File: config.mk
export PLATFORM = ihp-sg13g2
export DESIGN_NAME = hazard_scoreboard_unit
export DESIGN_NICKNAME = d
export VERILOG_FILES = /design/src/rtl/hazard_scoreboard_unit.sv
export SDC_FILE = /design/constraint.sdc
export NUM_CORES = 1
export LEC_CHECK = 0
export BUFFER_PORTS_ARGS = -buffer_cell sg13g2_buf_4
export CAP_MARGIN = 15
export CORE_ASPECT_RATIO = 1.5
export CORE_MARGIN = 20
export CORE_UTILIZATION = 59
export DETAILED_ROUTE_END_ITERATION = 8
export PLACE_DENSITY = 0.83
export SYNTH_ARGS = -nofsm -noshare
export SYNTH_HDL_FRONTEND = slang
export SYNTH_SLANG_ARGS = --single-unit
File: constraint.sdc
create_clock -name clk -period 2.2 [get_ports clk]
set_input_delay 0 -clock clk [delete_from_list [all_inputs] [get_ports clk]]
set_output_delay 0 -clock clk [all_outputs]
set_load 0.01 [all_outputs]
File: src/rtl/hazard_scoreboard_unit.sv
// Hazard scoreboard beside decode. It selects the operand-forwarding source for
// each decode operand and raises a stall on load-use, long-latency RAW, WAW and
// long-unit capacity hazards. It tracks outstanding multi-cycle writebacks in a
// per-register busy map, with an outstanding-op counter, a saturating stall-cycle
// counter and a sticky writeback-error flag.
module hazard_scoreboard_unit #(
  parameter int NUM_SRC = 2,
  parameter int NUM_FWD = 2,
  parameter int MAX_OUT = 4,
  parameter int SEL_W   = $clog2(NUM_FWD + 2)
) (
  input  logic                           clk,
  input  logic                           rst,
  input  logic                           id_valid,
  input  logic [NUM_SRC*5-1:0]           id_rs_addr,
  input  logic [NUM_SRC-1:0]             id_rs_used,
  input  logic                           id_we,
  input  logic [4:0]                     id_rd,
  input  logic                           id_long,
  input  logic                           flush,
  input  logic [NUM_FWD-1:0]             fwd_we,
  input  logic [NUM_FWD*5-1:0]           fwd_rd_addr,
  input  logic [NUM_FWD-1:0]             fwd_ready,
  input  logic                           long_done,
  input  logic [4:0]                     long_done_rd,
  output logic [NUM_SRC*SEL_W-1:0]       fwd_sel,
  output logic                           stall,
  output logic [$clog2(MAX_OUT+1)-1:0]   out_cnt,
  output logic [31:0]                    stall_cycles,
  output logic                           sb_err
);

  localparam int CNT_W = $clog2(MAX_OUT + 1);

  logic [31:0]              r_busy;
  logic [CNT_W-1:0]         r_out_cnt;
  logic [31:0]              r_stall_cycles;
  logic                     r_sb_err;

  logic [NUM_SRC*SEL_W-1:0] w_fwd_sel;
  logic                     w_ld_stall;
  logic                     w_raw_stall;
  logic                     w_waw_stall;
  logic                     w_cap_stall;
  logic                     w_stall;
  logic                     w_acc;

  // Per-source forward select (youngest stage wins, then the long-unit bypass),
  // plus the load-use and long-result RAW stall terms.
  always_comb begin : comb_fwd
    logic [4:0]  w_addr;
    logic        w_live;
    logic        w_hit;
    logic        w_hit_rdy;
    logic        w_bypass;
    int unsigned w_k;
    w_fwd_sel   = '0;
    w_ld_stall  = 1'b0;
    w_raw_stall = 1'b0;
    w_addr      = '0;
    w_live      = 1'b0;
    w_hit       = 1'b0;
    w_hit_rdy   = 1'b0;
    w_bypass    = 1'b0;
    w_k         = 0;
    for (int unsigned i = 0; i < NUM_SRC; i++) begin
      w_addr    = id_rs_addr[5*i +: 5];
      w_live    = id_valid && id_rs_used[i] && (w_addr != 5'd0);
      w_hit     = 1'b0;
      w_hit_rdy = 1'b0;
      w_k       = 0;
      for (int unsigned k = 0; k < NUM_FWD; k++) begin
        if (!w_hit && fwd_we[k] && (fwd_rd_addr[5*k +: 5] == w_addr)) begin
          w_hit     = 1'b1;
          w_hit_rdy = fwd_ready[k];
          w_k       = k;
        end
      end
      w_bypass = long_done && (long_done_rd == w_addr);
      if (w_live) begin
        if (w_hit) begin
          w_fwd_sel[SEL_W*i +: SEL_W] = SEL_W'(w_k + 1);
          if (!w_hit_rdy) w_ld_stall = 1'b1;
        end else if (w_bypass) begin
          w_fwd_sel[SEL_W*i +: SEL_W] = SEL_W'(NUM_FWD + 1);
        end else if (r_busy[w_addr]) begin
          w_raw_stall = 1'b1;
        end
      end
    end
  end

  // WAW and capacity stall terms, overall stall and long-op acceptance.
  always_comb begin
    w_waw_stall = id_valid && id_we && (id_rd != 5'd0) && r_busy[id_rd] &&
                  !(long_done && (long_done_rd == id_rd));
    w_cap_stall = id_valid && id_long && (r_out_cnt == CNT_W'(MAX_OUT)) && !long_done;
    w_stall     = !flush && (w_ld_stall || w_raw_stall || w_waw_stall || w_cap_stall);
    w_acc       = id_valid && id_long && id_we && (id_rd != 5'd0) && !w_stall && !flush;
  end

  // Busy map: writeback clears, acceptance sets; the later set wins on the same register.
  always_ff @(posedge clk or posedge rst) begin
    if (rst) begin
      r_busy <= '0;
    end else begin
      if (long_done && (long_done_rd != 5'd0)) r_busy[long_done_rd] <= 1'b0;
      if (w_acc) r_busy[id_rd] <= 1'b1;
    end
  end

  // Outstanding long-op counter, bounded at MAX_OUT and at zero.
  always_ff @(posedge clk or posedge rst) begin
    if (rst) begin
      r_out_cnt <= '0;
    end else begin
      case ({w_acc, long_done})
        2'b10:   if (r_out_cnt != CNT_W'(MAX_OUT)) r_out_cnt <= r_out_cnt + 1'b1;
        2'b01:   if (r_out_cnt != '0) r_out_cnt <= r_out_cnt - 1'b1;
        default: r_out_cnt <= r_out_cnt;
      endcase
    end
  end

  // Sticky error on a writeback nothing was waiting for.
  always_ff @(posedge clk or posedge rst) begin
    if (rst) begin
      r_sb_err <= 1'b0;
    end else if (long_done &&
                 (((long_done_rd != 5'd0) && !r_busy[long_done_rd]) || (r_out_cnt == '0))) begin
      r_sb_err <= 1'b1;
    end
  end

  // Saturating count of stalled cycles.
  always_ff @(posedge clk or posedge rst) begin
    if (rst) begin
      r_stall_cycles <= '0;
    end else if (w_stall && (r_stall_cycles != '1)) begin
      r_stall_cycles <= r_stall_cycles + 32'd1;
    end
  end

  assign fwd_sel      = w_fwd_sel;
  assign stall        = w_stall;
  assign out_cnt      = r_out_cnt;
  assign stall_cycles = r_stall_cycles;
  assign sb_err       = r_sb_err;

endmodule

==> summary.md <==
| Metric | Value |
|---|---|
| CTS sink count | `67` |
| CTS tree | `built` |
| Metal2 Routed Length | `11.1 mm` |
| WL Metal3 | `7.80 mm` |
| Clock Skew | `4.42 ps` |
| Crit path kind | `reg -> reg` |
| Top FF cell, synth | `dfrbpq_1` |
| Grt total ovfl | `0` |
| Synthesis-to-finish area growth | `21.8%` |
| Layout cell share with drive strength beyond 1 | `0.171` |
| Initial antenna violation count | `0` |
| Tap cells | `0` |
| Max-slew violation count | `0` |
| Fin. Hold Viols | `0` |
| Cell count after placement | `646` |
| Total internal power | `0.00324 W` |
| Comb power frac | `0.148` |
| GP Congestion | `0.561` |
| Switching pwr | `0.000834 W` |
| Area leader, netlist | `dfrbpq_1` |
| Core Box Area | `0.0149 sq mm` |
| Sw Share | `0.205` |
| Die area | `0.0273 sq mm` |
| Critical Path Sink Type | `register` |
| End point of the critical path | `stall_cycles[10]$_DFFE_PP0P_` |
| Routed WL | `21.8 mm` |
| Leak Pwr | `323 nW` |
| Die height | `192 um` |
| Critical path required time | `2370 ps` |
| Crit path DAT | `2200 ps` |
| Synth area leaders | `dfrbpq_1 (36%), mux4_1 (8.7%), xor2_1 (7.3%), o21ai_1 (7.2%), mux2_1 (4.8%)` |
| Yosys reg bits | `67` |
| Slew Limit Headroom | `0.857` |
| Netlist Area Pre-Place | `0.00915 sq mm` |
| Endpoints failing setup | `0` |
| Post-DP HPWL | `17.1 mm` |
| Crit path time final | `2030 ps` |
| ANT cells | `0` |
| TritonRoute pass-1 iters | `5` |
| CP Max Fanout | `7` |
| Top Ports | `84` |
| Num CTS Buffers | `17` |
| Max-fanout violation count | `1` |
| Outcome | `finished, violations left` |
| Hold Path Class | `in -> async` |
| Largest net degree at the start of global routing | `17` |
| Synth Instances | `555` |
| ANT nets after route | `0` |
| Routed WL per cell | `31.8 um` |
| Seq pwr share | `0.471` |
| Initial Utilization | `0.613` |
| Fillers | `636` |
| Root Buffer | `buf_8` |
| Layout Cells excl Fill | `685` |
| Metal4 WL | `2.82 mm` |
| Via count | `5023` |
| CP startpoint | `stall_cycles[13]$_DFFE_PP0P_` |
| Tot GR Track Use | `0.110` |
| Mapped Avg Cell Area | `16.5 sq um` |
| Top cell type's share of synthesized area | `0.359` |
| Worst reg2reg path endpoint | `stall_cycles[10]$_DFFE_PP0P_` |
| Final clock period utilization by the worst path | `0.924` |
| Violated checks | `fanout limit` |
| Via-to-Cell Ratio | `7.33` |
| Delay-heaviest family, CP | `simple AND/OR/NAND/NOR gates` |
| Achievable clock frequency | `492 MHz` |
| Clock Pin Slew Worst Setup and Hold Paths | `30 ps` |
| Synth warn | `1` |
| Post-layout net count | `717` |
| DRC | `0` |
| PostCTS Resize Cnt | `0` |
| Slowest CP cell | `nand4_1` |
| First-pass GRT wire length | `33.0 mm` |
| Top cells by instance count after synthesis | `o21ai_1 (73), dfrbpq_1 (67), xor2_1 (46), nor3_1 (28), inv_1 (25)` |
| Bufs and invs on worst path | `4` |
| Worst reg-to-reg path cell count | `12` |
| Num rows | `39` |
| Latest clock arrival within the worst-skew pair | `290 ps` |
| Clock Path Buffers | `2` |
| Yosys cell types | `35` |
| Most numerous cell in the Yosys netlist | `o21ai_1` |
| Post-synthesis sequential area ratio | `0.359` |
| Syn nets | `598` |
| Critical R2R Launch | `stall_cycles[13]$_DFFE_PP0P_` |
| Pwr dens | `365 mW/mm^2` |
| Die X | `142 um` |
| Vias in the first global route | `4786` |
| Max Cap Viol | `0` |
| Clock power share | `0.381` |
| Critical path's largest stage delay | `250 ps` |
| Max IR drop VDD | `5.81 mV` |
| Reg2reg setup slack | `170 ps` |
| Measured slew at the worst slew-check pin | `358 ps` |
| Critical Path Source Type | `register` |
| H-tree Lvls | `4` |
| 1st-iter DRT viols | `433` |
| Hold slack | `33.9 ps` |
| Crit. path cell count | `12` |
| PortBufs | `83` |
| Critical path, cell by cell | `nand3_1, nor3_2, nand4_1, or2_1, nor3_2, inv_2, nor4_2, buf_2, buf_1, buf_1, nor3_1, xor2_1` |
[flip-flops by register name (all words and copies together), names as in the netlist]
name,flops
sb_err,1
stall_cycles,32
out_cnt,3
r_busy,31
[final cells by class]
cell class / count / area, sq um / area share
Inverter: 26 / 143 / 0.0129
Timing Repair Buffer: 149 / 1750 / 0.157
Clock buffer: 17 / 749 / 0.0673
Sequential cell: 67 / 3280 / 0.295
Multi-Input combinational cell: 413 / 5140 / 0.461
Clock inverter: 13 / 70.8 / 0.00635
[stage by stage]
stage                     utilization  TNS (ps)  power, W  instance area [sq um]  setup slack (ps)
after floorplan                     -         0   0.00227                   9150               532
after global placement          0.684         0   0.00250                  10200               212
after detailed placement        0.684         0   0.00252                  10200               136
after CTS                       0.744         0   0.00409                  11100               109
after global routing            0.746     -37.4   0.00420                  11100             -14.3
final                           0.746         0   0.00407                  11100               166
[kinds of logic after synthesis]
family | synth area share
and+or+nand+nor | 0.214
AOI/OAI and AO/OA | 0.110
xor gates and xnor gates | 0.103
buffers and inverters | 0.0790
muxes | 0.135
DFF | 0.359
[power by group through the flow]
stage | Sequential, W | Combinational [W] | Clock [W]
after CTS | 0.00192 | 0.000602 | 0.00157
after floorplan | 0.00191 | 0.000358 | 0
final | 0.00192 | 0.000602 | 0.00155
after detailed placement | 0.00193 | 0.000591 | 0
after global routing | 0.00193 | 0.000648 | 0.00162
after global placement | 0.00192 | 0.000575 | 0
[layout by cell type (no fill, tap or decap), types with 6 or more instances in the layout]
| master | n |
|---|---|
| mux4_1 | 21 |
| buf_16 | 16 |
| o21ai_1 | 73 |
| nand4_1 | 13 |
| buf_4 | 83 |
| and2_1 | 11 |
| buf_1 | 55 |
| nor2b_1 | 17 |
| a22oi_1 | 7 |
| xnor2_1 | 19 |
| and3_1 | 6 |
| a21o_1 | 6 |
| mux2_1 | 24 |
| nor3_1 | 28 |
| dfrbpq_1 | 67 |
| nand2_1 | 23 |
| xor2_1 | 46 |
| nor2_1 | 21 |
| nand2b_1 | 10 |
| inv_1 | 38 |
| nor4_1 | 22 |
| nand3_1 | 22 |
| a21oi_1 | 10 |
| a221oi_1 | 7 |
[per-layer routing]
metal   up-vias  global-route usage  share of wire
Metal4        7              0.0282           0.13
Metal1     2316                   -              -
Metal5        -                   0         0.0028
Metal2     2339               0.299           0.51
Metal3      361               0.136           0.36
[worst min path at each step]
| stage | slack (ps) | cells past startpoint | start | end |
|---|---|---|---|---|
| global placement | 230 | 3 | long_done | sb_err$_DFFE_PP0P_ |
| finish | 30 | 2 | rst | sb_err$_DFFE_PP0P_ |
| floorplan | 150 | 3 | id_valid | fwd_sel[2] |
| detailed placement | 230 | 3 | long_done | sb_err$_DFFE_PP0P_ |
| global route | 50 | 2 | rst | sb_err$_DFFE_PP0P_ |
| CTS | 30 | 2 | rst | sb_err$_DFFE_PP0P_ |
[timing repair]
item                                    CTS  global route
hold buffers                              5             0
setup buffers                             0             4
endpoints found under the setup margin    0            27
hold endpoints to repair                 13             0
Power figures use the tool's default switching activity.
